`src/rtl/ex_mem_stage.sv`:
```
// EX/MEM pipeline register: resolves branches/jumps, checks load/store alignment and
// holds up to two entries in a skid buffer so out_ready never reaches in_ready combinationally.
module ex_mem_stage #(
  parameter int unsigned XLEN = 32
) (
  input  logic            clk,
  input  logic            rst_n,
  input  logic            flush,
  input  logic            in_valid,
  output logic            in_ready,
  input  logic [XLEN-1:0] in_alu_result,
  input  logic            in_alu_zero,
  input  logic [XLEN-1:0] in_pc_plus4,
  input  logic [XLEN-1:0] in_target,
  input  logic [XLEN-1:0] in_store_data,
  input  logic [4:0]      in_rd,
  input  logic            in_rd_we,
  input  logic            in_mem_read,
  input  logic            in_mem_write,
  input  logic            in_is_branch,
  input  logic            in_is_jump,
  input  logic [2:0]      in_funct3,
  output logic            out_valid,
  input  logic            out_ready,
  output logic [XLEN-1:0] out_result,
  output logic [XLEN-1:0] out_store_data,
  output logic [4:0]      out_rd,
  output logic            out_rd_we,
  output logic            out_mem_read,
  output logic            out_mem_write,
  output logic [2:0]      out_funct3,
  output logic            out_misaligned,
  output logic            redirect,
  output logic [XLEN-1:0] redirect_pc
);

  typedef struct packed {
    logic [XLEN-1:0] result;
    logic [XLEN-1:0] store_data;
    logic [4:0]      rd;
    logic            rd_we;
    logic            mem_read;
    logic            mem_write;
    logic [2:0]      funct3;
    logic            misaligned;
  } entry_t;

  entry_t          main_q, skid_q, entry_d;
  logic            main_valid_q, skid_valid_q;
  logic            redirect_q;
  logic [XLEN-1:0] redirect_pc_q;
  logic            br_cond, taken, misaligned, accept, pop;

  assign in_ready = ~skid_valid_q;
  assign accept   = in_valid & ~skid_valid_q & ~flush;
  assign pop      = main_valid_q & out_ready;

  // SLT/SLTU result bit 0 carries the compare outcome for the ordered branches.
  always_comb begin
    br_cond = 1'b0;
    case (in_funct3)
      3'b000:         br_cond = in_alu_zero;
      3'b001:         br_cond = ~in_alu_zero;
      3'b100, 3'b110: br_cond = in_alu_result[0];
      3'b101, 3'b111: br_cond = ~in_alu_result[0];
      default:        br_cond = 1'b0;
    endcase
    taken = in_is_jump | (in_is_branch & br_cond);
  end

  always_comb begin
    misaligned = 1'b0;
    if (in_mem_read | in_mem_write) begin
      case (in_funct3[1:0])
        2'b10:   misaligned = |in_alu_result[1:0];
        2'b01:   misaligned = in_alu_result[0];
        default: misaligned = 1'b0;
      endcase
    end
  end

  always_comb begin
    entry_d            = '0;
    entry_d.result     = in_is_jump ? in_pc_plus4 : in_alu_result;
    entry_d.store_data = in_store_data;
    entry_d.rd         = in_rd;
    entry_d.rd_we      = in_rd_we & ~(in_is_branch & ~in_is_jump) & ~misaligned;
    entry_d.mem_read   = in_mem_read & ~misaligned;
    entry_d.mem_write  = in_mem_write & ~misaligned;
    entry_d.funct3     = in_funct3;
    entry_d.misaligned = misaligned;
  end

  always_ff @(posedge clk) begin
    if (!rst_n) begin
      main_q        <= '0;
      skid_q        <= '0;
      main_valid_q  <= 1'b0;
      skid_valid_q  <= 1'b0;
      redirect_q    <= 1'b0;
      redirect_pc_q <= '0;
    end else begin
      redirect_q <= accept & taken;
      if (accept & taken) begin
        redirect_pc_q <= in_target & ~{{(XLEN-1){1'b0}}, 1'b1};
      end
      if (flush) begin
        main_valid_q <= 1'b0;
        skid_valid_q <= 1'b0;
      end else if (!main_valid_q) begin
        if (accept) begin
          main_q       <= entry_d;
          main_valid_q <= 1'b1;
        end
      end else if (pop && skid_valid_q) begin
        main_q       <= skid_q;
        skid_valid_q <= 1'b0;
      end else if (pop) begin
        if (accept) begin
          main_q <= entry_d;
        end else begin
          main_valid_q <= 1'b0;
        end
      end else if (accept) begin
        skid_q       <= entry_d;
        skid_valid_q <= 1'b1;
      end
    end
  end

  assign out_valid      = main_valid_q;
  assign out_result     = main_q.result;
  assign out_store_data = main_q.store_data;
  assign out_rd         = main_q.rd;
  assign out_rd_we      = main_q.rd_we;
  assign out_mem_read   = main_q.mem_read;
  assign out_mem_write  = main_q.mem_write;
  assign out_funct3     = main_q.funct3;
  assign out_misaligned = main_q.misaligned;
  assign redirect       = redirect_q;
  assign redirect_pc    = redirect_pc_q;

endmodule
```
`config.mk`:
```
export PLATFORM = asap7
export DESIGN_NAME = ex_mem_stage
export DESIGN_NICKNAME = d
export VERILOG_FILES = /design/src/rtl/ex_mem_stage.sv
export SDC_FILE = /design/constraint.sdc
export NUM_CORES = 1
export LEC_CHECK = 0
export ABC_AREA = 1
export BUFFER_PORTS_ARGS = -buffer_cell BUFx2_ASAP7_75t_R
export CAP_MARGIN = 15
export CORE_UTILIZATION = 50
export CORNER = TC
export DETAILED_ROUTE_END_ITERATION = 12
export PLACE_DENSITY_LB_ADDON = 0.3
export SYNTH_ARGS = -nofsm -noshare
export SYNTH_HDL_FRONTEND = slang
export SYNTH_SLANG_ARGS = --single-unit
```
`constraint.sdc`:
```
# times in ps, capacitances in fF
create_clock -name clk -period 740 [get_ports clk]
set_input_delay 111 -clock clk [delete_from_list [all_inputs] [get_ports clk]]
set_output_delay 111 -clock clk [all_outputs]
set_load 0.5 [all_outputs]
```
# Yosys cells after proc, flatten, opt, wreduce, memory -nomap -nowiden
# Cells that the tools add are included.
# totals
romBits,0
register_bits,186
latch_bits,0
out_inout_bits,111
ram_bits,0
mem_count,0
# op_classes
multipliers,0
addsub,0
div_mod_pow,0
bitwise_logic,22
magnitude_cmp,0
reduce_logical,10
shift,0
eq_ne,9
muxes,15
# ops
cell,n
2-to-1 mux 76 bit,4
2-to-1 mux 32 bit,1
"equality test 3 bit, second input constant",4
bitwise AND 1 bit,10
NOT 1 bit,10
2-to-1 mux 1 bit,8
OR reduction 2 bit,4
AND reduction 5 bit,1
case mux 1 bit (4 select lines),1
"equality test 3 x 1 -> 1 bit, second input constant",1
zero test 3 bit,1
"inequality test 3 x 1 -> 1 bit, second input constant",1
AND reduction 3 bit,1
"equality test 2 x 1 -> 1 bit, second input constant",1
"equality test 2 bit, second input constant",1
"inequality test 2 x 1 -> 1 bit, second input constant",1
bitwise OR 1 bit,2
case mux 1 bit (2 select lines),1
AND reduction 2 bit,1
nonzero test 2 bit,1
logical AND 1 bit,1

# Longest topological paths before layout
# Gate-level depths: netlist of run 1.
# logic_depth
depth_word,9
mapped_depth,9
depth_no_buf,8

# Worst setup path after synthesis of run 1
# No wires, ideal clock.
# synth_timing
kind,input-to-reg
from,input in_funct3[0]
to,register redirect_pc_q[10] (netlist: redirect_pc[10])
cell_stages,9
path_slack_ps,432.1
setup_ps,20.6
t_arrival_ps,287.3
cell_sequence,BUFx2 > AND2x2 > NOR2x1 > INVx1 > AOI21x1 > OAI21x1 > BUFx4f > NOR2x1 > NOR2x1
# synth_between
elab_chain_len,6
word_cells_on_any_way,12
# synth_lines
element,line,source
start: declaration,22,"input logic [2:0] in_funct3,"
equality test 3 bit,61,case (in_funct3)
OR reduction 2 bit,61,
case mux 1 bit (4 select lines) *,61,
bitwise AND 1 bit *,68,taken = in_is_jump | (in_is_branch & br_cond);
bitwise OR 1 bit *,68,
bitwise AND 1 bit *,104,if (accept & taken) begin
end signal: assignment,105,"redirect_pc_q <= in_target & ~{{(XLEN-1){1'b0}}, 1'b1};"
end: declaration,51,logic [XLEN-1:0] redirect_pc_q;
# Every way passes the cells marked *; elsewhere a longest branch is shown, timed or not.
# A chain may end at the register's enable or synchronous reset.

# Worst setup path after layout of run 1
# layout_timing
from,register skid_valid_q
to,"register main_q, in the netlist out_store_data[27]"
# layout_between
elab_chain_len,7
word_cells_on_any_way,10
# layout_lines
element,line,source
start: declaration,49,"logic main_valid_q, skid_valid_q;"
start signal: assignment,99,skid_valid_q <= 1'b0;
start signal: assignment,109,skid_valid_q <= 1'b0;
start signal: assignment,117,skid_valid_q <= 1'b0;
NOT 1 bit,55,assign accept = in_valid & ~skid_valid_q & ~flush;
bitwise AND 1 bit (2 in a row),55,
2-to-1 mux 76 bit (2 in a row),-,
2-to-1 mux 76 bit,115,end else if (pop && skid_valid_q) begin
2-to-1 mux 76 bit,110,end else if (!main_valid_q) begin
end signal: assignment,112,main_q <= entry_d;
end signal: assignment,116,main_q <= skid_q;
end signal: assignment,120,main_q <= entry_d;
end: declaration,48,"entry_t main_q, skid_q, entry_d;"
# Parallel ways exist; a longest one is shown, timed or not. The select of a mux whose other input is x is not followed.

==> impl_metrics.json, run 1 <==
{
  "outcome": "completed",
  "critical_path_arrival_ps": 550,
  "critical_path.max_fanout": 77,
  "timing.max_slew.rel_slack_pct": 23.7,
  "post-cts-setup-buffer-count": 0,
  "most_common_cell_after_layout_fill_and_taps_aside": "BUFx2_ASAP7_75t_R",
  "seq_area_frac_synth_pct": 41.2,
  "first_global_vias": 9084,
  "fin_util_pct": 60.1,
  "antenna_cells": 0,
  "worst_hold_path_type": "input port to flip-flop",
  "global_route.overflow_total": 0,
  "tightest_slew_ps": 244,
  "clock_sink_count": 186,
  "postSynthNetCount": 1184,
  "grtUsagem3_pct": 19.5,
  "yosys_warnings": 1,
  "die-area_sq_um": 332,
  "rows": 59,
  "worst_skew_pair.late_latency_ps": 87,
  "clk_pin_slew_ps": 20,
  "category_of_the_critical_setup_timing_path": "flip-flop to flip-flop",
  "power.static_leakage_nw": 136,
  "synth_area_per_cell_sq_um": 0.127,
  "start_util_pct": 51.0,
  "global_route.usage.m4_pct": 3.30,
  "cts_tree": "done",
  "setup_violations": 0,
  "wirelength_mm": 2.81,
  "globalplace.congestion": 0.529,
  "synth_cell_type_count": 27,
  "holdCritStartpoint": "in_target[9]",
  "multi_input_gate_area_sq_um": 63.8,
  "skew_ps": 6.01,
  "route.detailed.wl_per_inst_microns": 2.04,
  "synth_area_sq_um": 132,
  "design.portCount": 258,
  "timing.critical_path.from_type": "flip-flop",
  "worst_ir_drop_vdd_v": 0.00212,
  "cts.hold.buffers_added": 0,
  "cts.repair.resized": 0,
  "slew_viol_final": 0,
  "layout.filler_cells": 1411,
  "post-place-ws_ps": 221,
  "timing.final.crit_share_pct": 65.5,
  "fmax_ghz": 2.06,
  "detail_route.vias_per_cell": 6.87,
  "synth_top_area_share_pct": 41.2,
  "final_hold_viol_count": 0,
  "yosys.area.top_type": "DFFHQNx1_ASAP7_75t_R",
  "postRouteAntennaNets": 0,
  "rsz0062_at_grt": "false",
  "detailed_placement_hpwl_mm": 1.91,
  "yosys_register_bits": 186,
  "finalWorstPathRequiredPeriod_ps": 485,
  "route.detailed.drc": 0,
  "place_inst": 1340,
  "use_m2_pct": 23.6,
  "powerDensity_nw_per_um2": 4250,
  "clock_path_buffers": 2,
  "drt_iter0_drc": 133,
  "post_route_hold_slack_ps": 44.6,
  "core_sq_um": 258,
  "setup_ws_ps": 255,
  "chipHeight_microns": 18.2,
  "total_number_of_vias": 9425,
  "area.sequential_sq_um": 54.2,
  "areaGrowthSynthToFinish_pct": 17.8,
  "mostFrequentLayoutCells": "BUFx2_ASAP7_75t_R (254), DFFHQNx1_ASAP7_75t_R (186), INVx1_ASAP7_75t_R (159)",
  "number_of_buffers_inserted_during_clock_tree_synthesis": 17,
  "setup_tns_ps": 0,
  "regToRegStartpoint": "skid_valid_q$_SDFFE_PP0P_",
  "endpoint_class_of_the_critical_path": "flip-flop",
  "htreeDepth": 4,
  "crit_path_launch": "skid_valid_q$_SDFFE_PP0P_",
  "global_route_wire_length_before_repair_mm": 4.41,
  "gr-usage-all-layers_pct": 10.2,
  "postSynthCellCount": 1037,
  "grt-busiest-layer": "M2",
  "synth.area.top_cells": "DFFHQNx1_ASAP7_75t_R (41%), OA21x2_ASAP7_75t_R (8.0%), AO21x1_ASAP7_75t_R (5.8%)",
  "grt_start_max_net_pins": 78,
  "cts-root-buf": "BUFx4_ASAP7_75t_R",
  "dieWidth_microns": 18.2,
  "drive_above_1_share_pct": 41.5,
  "nNetsFinal": 1388,
  "portBuffers": 255,
  "final-instance-count-excl-fill": 1372,
  "critPathRequiredTime_ps": 805,
  "max_cap_violations": 0,
  "dr.pass1.iters": 4
}
-- registers in the layout, indices dropped and copies added, names as in the netlist --
signal / count
out_funct3: 3
out_mem_read: 1
redirect_pc: 31
out_rd_we: 1
out_result: 32
out_misaligned: 1
out_store_data: 32
skid_valid_q: 1
out_valid: 1
out_mem_write: 1
out_rd: 5
skid_q: 76
redirect: 1
-- synth_stat cells --
| cell type | number |
|---|---|
| OAI21x1_ASAP7_75t_R | 34 |
| NOR2x2_ASAP7_75t_R | 1 |
| BUFx2_ASAP7_75t_R | 60 |
| AND2x2_ASAP7_75t_R | 68 |
| BUFx3_ASAP7_75t_R | 17 |
| INVx2_ASAP7_75t_R | 2 |
| OR3x1_ASAP7_75t_R | 1 |
| AOI211x1_ASAP7_75t_R | 34 |
| AOI22x1_ASAP7_75t_R | 36 |
| NAND3x1_ASAP7_75t_R | 2 |
| AO21x1_ASAP7_75t_R | 87 |
| AOI21x1_ASAP7_75t_R | 53 |
| NAND2x2_ASAP7_75t_R | 2 |
| BUFx4f_ASAP7_75t_R | 3 |
| INVx3_ASAP7_75t_R | 1 |
| OA211x2_ASAP7_75t_R | 36 |
| OA21x2_ASAP7_75t_R | 103 |
| NAND2x1_ASAP7_75t_R | 71 |
| NOR2x1_ASAP7_75t_R | 69 |
| OA22x2_ASAP7_75t_R | 5 |
| OR2x2_ASAP7_75t_R | 1 |
| DFFHQNx1_ASAP7_75t_R | 186 |
| AND2x4_ASAP7_75t_R | 1 |
| INVx1_ASAP7_75t_R | 161 |
| TIELOx1_ASAP7_75t_R | 1 |
| BUFx6f_ASAP7_75t_R | 1 |
| XOR2x2_ASAP7_75t_R | 1 |
-- final cells by class --
| type | count | area share [%] |
|---|---|---|
| clock buffer | 18 | 2.30 |
| tap | 118 | 2.22 |
| sequential | 186 | 34.9 |
| tie | 1 | 0.0282 |
| inverter | 164 | 4.71 |
| clock inverter | 14 | 1.99 |
| multi-input combinational | 605 | 41.1 |
| timing repair buffer | 266 | 12.7 |
-- worst max-delay path, stage by stage (launching register included) --
cell	delay, ps
DFFHQNx1_ASAP7_75t_R	64
NAND2x1_ASAP7_75t_R	18
NOR2x2_ASAP7_75t_R	13
BUFx3_ASAP7_75t_R	66
INVx3_ASAP7_75t_R	50
NAND2x2_ASAP7_75t_R	32
NAND2x2_ASAP7_75t_R	16
BUFx3_ASAP7_75t_R	80
AND2x2_ASAP7_75t_R	50
AOI211x1_ASAP7_75t_R	15
-- cells by family (layout without fill, tap and decap cells) --
logic type      Yosys count  count (layout)  share of synthesized area [%]
compound gates          388             388                           33.7
flops                   186             186                           41.2
other cells               1               1                         0.0332
simple gates            216             216                           14.6
buf+inv                 245             462                           10.3
xor+xnor                  1               1                          0.122
-- layer usage --
metal	routed length, microns	vias to the layer above
M2	1100	4994
M1	-	3785
M5	168	2
M7	0	-
M3	1260	483
M6	0	0
M4	281	161
-- power by group --
part / internal (mW) / total [mW] / switching, mW
clock: 0.115 / 0.247 / 0.132
sequential: 0.311 / 0.316 / 0.00473
combinational: 0.0479 / 0.0961 / 0.0481
-- per-stage QoR --
stage / total power, mW / cell area, sq um
final: 0.659 / 155
after global routing: 0.676 / 155
after CTS: 0.663 / 155
after detailed placement: 0.424 / 149
after global placement: 0.423 / 149
after floorplan: 0.393 / 132
-- final timing paths --
| check | endpoint | slack [ps] | cells after the start |
|---|---|---|---|
| worst max-delay path | out_store_data[27]$_SDFFE_PN0P_ | 255 | 9 |
| worst min-delay path | redirect_pc[9]$_SDFFE_PN0P_ | 45 | 3 |
| worst min register to register | skid_q[12]$_SDFFE_PN0P_ | 52 | 1 |
| worst max register to register | out_store_data[27]$_SDFFE_PN0P_ | 255 | 9 |
(Power assumes the default switching activity.)
==> run 2: changes to the inputs <==
Settings changed: CORE_UTILIZATION 50 to 49.
Clock period 740 ps to 420 ps, I/O delays scaled along.
==> run 2 against run 1 <==
Compared with the run above:
- design area up 1.5%
- global-route usage about the same
- count of clock-buffer cells in the layout up 1
- final cell count up 2.9%
- die area up 1.8%
- first-iteration DRC count up 28%
- largest power group unchanged
==> impl_metrics.json, run 2 (synthesis results as in run 1) <==
{
  "die-area_sq_um": 338,
  "worstHoldPathCells": 2,
  "total_number_of_vias": 9762,
  "outcome": "completed",
  "areaGrowthSynthToFinish_pct": 19.6,
  "skew_ps": 7.05,
  "post-cts-setup-buffer-count": 0,
  "global_route.overflow_total": 0,
  "cp_num_buf_inv": 1,
  "detail_route.vias_per_cell": 6.91,
  "portBuffers": 255,
  "cp.depth": 4,
  "timing.critical_path.from_type": "flip-flop",
  "tightest_slew_ps": 312,
  "rsz0062_at_grt": "false",
  "placement.cell_area_sq_um": 149,
  "cts_tree": "done",
  "cts-root-buf": "BUFx4_ASAP7_75t_R",
  "drt_iter0_drc": 170,
  "start_util_pct": 49.7,
  "design.portCount": 258,
  "post-route-cell-area_sq_um": 157,
  "drive_above_1_share_pct": 43.3,
  "largest-register": "skid_q",
  "setup_violations": 0,
  "layout.filler_cells": 1384,
  "detailed_placement_hpwl_mm": 1.91,
  "first_global_vias": 9391,
  "holdCritStartpoint": "in_store_data[22]",
  "critical_path_arrival_ps": 418,
  "mostFrequentLayoutCells": "BUFx2_ASAP7_75t_R (287), DFFHQNx1_ASAP7_75t_R (186), INVx1_ASAP7_75t_R (159)",
  "crit_path_cell_trace": "OR3x1 -> BUFx3 -> OA21x2 -> AOI211x1",
  "chipHeight_microns": 18.4,
  "regToRegStartpoint": "skid_valid_q$_SDFFE_PP0P_",
  "slew_viol_final": 0,
  "timing.final.crit_share_pct": 83.4,
  "number_of_buffers_inserted_during_clock_tree_synthesis": 17,
  "critPathMaxStageDelay_ps": 68,
  "setup_tns_ps": 0,
  "most_common_cell_after_layout_fill_and_taps_aside": "BUFx2_ASAP7_75t_R",
  "route.detailed.wl_per_inst_microns": 2.05,
  "grt_start_max_net_pins": 102,
  "rows": 60,
  "worst_hold_path_type": "input port to flip-flop",
  "htreeDepth": 4,
  "globalplace.congestion": 0.520,
  "max_reg_flops": 76,
  "clock_sink_count": 186,
  "worst_r2r_path_depth": 4,
  "powerDensity_nw_per_um2": 7350,
  "worst_ir_drop_vdd_v": 0.00407,
  "critical_path.max_fanout": 68,
  "power.static_leakage_nw": 140,
  "global_route_wire_length_before_repair_mm": 4.59,
  "final_hold_viol_count": 0,
  "worst_skew_pair.late_latency_ps": 87,
  "gr-usage-all-layers_pct": 10.3,
  "route.detailed.drc": 0,
  "nNetsFinal": 1426,
  "timing.max_slew.rel_slack_pct": 2.53,
  "finalWorstPathRequiredPeriod_ps": 350,
  "antenna_cells": 0,
  "endpoint_class_of_the_critical_path": "flip-flop",
  "clock_path_buffers": 2,
  "clk_pin_slew_ps": 21,
  "category_of_the_critical_setup_timing_path": "flip-flop to flip-flop",
  "core_sq_um": 265,
  "dieWidth_microns": 18.4,
  "cpLargestDelayFamily": "compound AO/OA/AOI/OAI gates",
  "max_cap_violations": 0,
  "dr.pass1.iters": 2,
  "cp_slowest_cell": "BUFx3_ASAP7_75t_R",
  "crit_path_launch": "skid_valid_q$_SDFFE_PP0P_",
  "wirelength_mm": 2.89,
  "fmax_ghz": 2.85,
  "postRouteAntennaNets": 0,
  "critPathRequiredTime_ps": 488
}
## run 2: changes by cell type in the layout (fill, tap and decap cells not counted)
cell | before | now
CKINVDCx6p67_ASAP7_75t_R | 2 | 0
CKINVDCx10_ASAP7_75t_R | 1 | 0
BUFx6f_ASAP7_75t_R | 2 | 8
INVx6_ASAP7_75t_R | 1 | 2
INVx5_ASAP7_75t_R | 2 | 5
BUFx3_ASAP7_75t_R | 10 | 9
BUFx4f_ASAP7_75t_R | 0 | 2
BUFx2_ASAP7_75t_R | 254 | 287
CKINVDCx5p33_ASAP7_75t_R | 2 | 1
INVx3_ASAP7_75t_R | 6 | 5
BUFx10_ASAP7_75t_R | 17 | 16
## run 2: final cells by class
| type | instances | area (sq um) | area share [%] |
|---|---|---|---|
| flip-flops and latches | 186 | 54.2 | 34.4 |
| multi-input cells | 605 | 63.8 | 40.5 |
| clock buffers | 19 | 3.60 | 2.29 |
| tie cells | 1 | 0.0437 | 0.0278 |
| well taps | 120 | 3.50 | 2.22 |
| repair buffers | 304 | 22.9 | 14.5 |
| clock inverters | 13 | 2.07 | 1.31 |
| inverters | 164 | 7.30 | 4.64 |
## run 2: final timing paths
check                                         to  slack (ps)
hold / removal           skid_q[34]$_SDFFE_PN0P_           6
setup reg to reg  out_store_data[1]$_SDFFE_PN0P_          70
setup / recovery  out_store_data[1]$_SDFFE_PN0P_          70
hold reg to reg          skid_q[10]$_SDFFE_PN0P_          53
## run 2: what timing repair did
item,in CTS,in global routing
hold buffers,33,0
gates resized for setup,0,0
endpoints found under the hold margin,33,0
## run 2: metal layers
layer  GRT usage (%)  vias to the layer above  wire [microns]
M1                 -                     3861               -
M2              23.6                     5179            1140
M3              19.5                      570            1310
M4              3.15                      152             272
M5              4.26                        0             171
M6                 0                        0               0
M7                 0                        -               0
## run 2: power breakdown
group	leakage, nW	switching, mW	internal [mW]
Clock	7.30	0.226	0.197
Combinational	91.7	0.0872	0.0896
Sequential	41.2	0.00834	0.548
Total	140	0.322	0.835
## run 2: per-stage QoR
step	hold slack, ps	cells	total power [mW]	setup WS (ps)	util (%)
floorplan	50.6	1037	0.692	158	-
finish	6.42	1412	1.16	69.6	59.4
global placement	51.8	1347	0.747	80.4	56.4
detailed placement	52.5	1347	0.748	78.4	56.4
CTS	6.57	1412	1.16	92.9	59.4
global route	1.92	1412	1.18	64.7	59.4
==> run 3: changes to the inputs <==
Settings changed: CORE_UTILIZATION 49 to 50.
Clock period 420 ps to 335 ps, I/O delays scaled along.
==> run 3 against run 2 <==
Compared with the run above:
- design area up 3.4%
- count of clock-buffer cells in the layout up 2
- clock skew decreased by 0.91 ps
- clock power grew 35%
- power increased by 30%
- register-to-register slack got worse by 41 ps
- sequential power increased by 25%
- final cell count up 3.7%
- sequential share of layout area down 1.1 points
- via count is 0.93% higher
- global-route usage grew 0.31 points
- first-iteration DRC count did not move
- largest power group unchanged
==> impl_metrics.json, run 3 (synthesis results as in run 1) <==
{
  "outcome": "completed",
  "seq_power_share_pct": 46.5,
  "tightest_slew_ps": 198,
  "fmax_ghz": 3.26,
  "global_route.overflow_total": 0,
  "setup_ws_ps": 28.3,
  "grt_start_max_net_pins": 78,
  "net-switching-power_mw": 0.404,
  "critPathMaxStageDelay_ps": 64,
  "post-place-ws_ps": 40.3,
  "p_sw_share_pct": 26.9,
  "antenna_cells": 0,
  "finalWorstPathRequiredPeriod_ps": 307,
  "post_route_hold_slack_ps": 3.11,
  "global_route_wire_length_before_repair_mm": 4.58,
  "wirelength_mm": 2.90,
  "crit_path_cell_trace": "OR3x1 -> BUFx6f -> NAND2x1 -> OA21x2 -> AOI211x1",
  "powerDensity_nw_per_um2": 9220,
  "critical_path.max_fanout": 70,
  "layout.filler_cells": 1342,
  "route.detailed.wl_per_inst_microns": 1.98,
  "clk_pin_slew_ps": 18,
  "worst_r2r_path_depth": 5,
  "gr-usage-all-layers_pct": 10.6,
  "worstHoldPathCells": 4,
  "setup_violations": 0,
  "core_sq_um": 258,
  "route.detailed.drc": 0,
  "drt_iter0_drc": 170,
  "mostFrequentLayoutCells": "BUFx2_ASAP7_75t_R (333), DFFHQNx1_ASAP7_75t_R (186), INVx1_ASAP7_75t_R (159)",
  "comb_power_share_pct": 15.3,
  "rows": 59,
  "endpoint_class_of_the_critical_path": "flip-flop",
  "detailed_placement_hpwl_mm": 1.95,
  "slew_viol_final": 0,
  "worst_hold_path_type": "input port to flip-flop",
  "chipHeight_microns": 18.2,
  "rsz0062_at_grt": "false",
  "most_common_cell_after_layout_fill_and_taps_aside": "BUFx2_ASAP7_75t_R",
  "total_number_of_vias": 9853,
  "nNetsFinal": 1480,
  "clock_sink_count": 186,
  "critPathRequiredTime_ps": 411,
  "intPower_mw": 1.10,
  "cp_slowest_cell": "DFFHQNx1_ASAP7_75t_R",
  "start_util_pct": 51.0,
  "skew_ps": 6.14,
  "dr.pass1.iters": 4,
  "portBuffers": 255,
  "max_cap_violations": 0,
  "number_of_buffers_inserted_during_clock_tree_synthesis": 17,
  "setup_tns_ps": 0,
  "largest-register": "skid_q",
  "htreeDepth": 4,
  "timing.critical_path.from_type": "flip-flop",
  "cts-root-buf": "BUFx4_ASAP7_75t_R",
  "design.portCount": 258,
  "timing.max_slew.rel_slack_pct": 38.1,
  "final_hold_viol_count": 0,
  "max_reg_flops": 76,
  "power.static_leakage_nw": 146,
  "die-area_sq_um": 332,
  "first_global_vias": 9515,
  "power_frac_clock_pct": 38.2,
  "globalplace.congestion": 0.535,
  "setup.reg_to_reg.worst_slack_ps": 28,
  "detail_route.vias_per_cell": 6.73,
  "worst_skew_pair.late_latency_ps": 86,
  "timing.final.crit_share_pct": 91.6,
  "drive_above_1_share_pct": 45.5,
  "postRouteAntennaNets": 0,
  "fin_util_pct": 63.1,
  "dieWidth_microns": 18.2,
  "worst_ir_drop_vdd_v": 0.00540,
  "critical_path_arrival_ps": 383,
  "areaGrowthSynthToFinish_pct": 23.6,
  "category_of_the_critical_setup_timing_path": "flip-flop to flip-flop",
  "clock_path_buffers": 2,
  "cts_tree": "done"
}
==> run 3: cell types whose count changed in the layout (fill, tap and decap cells not counted) <==
cell | previous run | this run
BUFx2_ASAP7_75t_R | 287 | 333
BUFx3_ASAP7_75t_R | 9 | 14
BUFx10_ASAP7_75t_R | 16 | 19
BUFx6f_ASAP7_75t_R | 8 | 11
CKINVDCx5p33_ASAP7_75t_R | 1 | 4
INVx5_ASAP7_75t_R | 5 | 2
BUFx4f_ASAP7_75t_R | 2 | 0
CKINVDCx8_ASAP7_75t_R | 2 | 0
BUFx24_ASAP7_75t_R | 0 | 1
CKINVDCx6p67_ASAP7_75t_R | 0 | 1
INVx3_ASAP7_75t_R | 5 | 4
INVx6_ASAP7_75t_R | 2 | 1
INVx8_ASAP7_75t_R | 2 | 3
==> run 3: worst max-delay path, delay by kind of cell (launching register included) <==
kind                   cells  cell delay, ps
buffers and inverters      1              42
AO/OA/AOI/OAI              2              44
flip-flops                 1              64
AND/OR/NAND/NOR            2              93
==> run 3: final cells by class <==
cell class              instances  area (sq um)  share of cell area [%]
multi-input cells             605          63.8                    39.2
tie cells                       1        0.0437                  0.0269
well taps                     118          3.44                    2.11
inverters                     164          7.30                    4.49
repair buffers                358          27.2                    16.7
clock inverters                11          2.39                    1.47
flip-flops and latches        186          54.2                    33.3
clock buffers                  21          4.29                    2.63
==> run 3: final timing paths <==
path                             start                              to
max          skid_valid_q$_SDFFE_PP0P_  out_store_data[3]$_SDFFE_PN0P_
max reg2reg  skid_valid_q$_SDFFE_PP0P_  out_store_data[3]$_SDFFE_PN0P_
min reg2reg     skid_q[7]$_SDFFE_PN0P_          skid_q[7]$_SDFFE_PN0P_
min                           in_rd[0]          skid_q[7]$_SDFFE_PN0P_
==> run 3: per-layer routing <==
layer	part of all wire (%)	routed length [microns]	track usage (%)
M2	39	1120	24.6
M3	46	1320	20.4
M4	11	306	3.42
M5	5.3	153	3.56
M6	0	0	0
M7	0	0	0
==> run 3: power by group through the flow <==
stage          clock network (mW)  logic [mW]  registers, mW
3_3_place_gp                    0       0.213          0.723
3_5_place_dp                    0       0.215          0.723
6_report                    0.573       0.230          0.698
4_1_cts                     0.578       0.230          0.699
2_1_floorplan                   0       0.146          0.722
5_1_grt                     0.596       0.243          0.698
==> run 3: metrics by stage <==
| step | total power, mW | std cells | cell area [sq um] |
|---|---|---|---|
| finish | 1.50 | 1464 | 163 |
| global route | 1.54 | 1464 | 163 |
| CTS | 1.51 | 1454 | 162 |
| detailed placement | 0.939 | 1354 | 150 |
| global placement | 0.937 | 1354 | 150 |
| floorplan | 0.868 | 1037 | 132 |
==> run 3: timing repair <==
action                    in CTS  in global routing
resized for setup              0                  0
hold buffers                  68                 10
hold endpoints to repair      68                 10
setup buffers                  0                  0
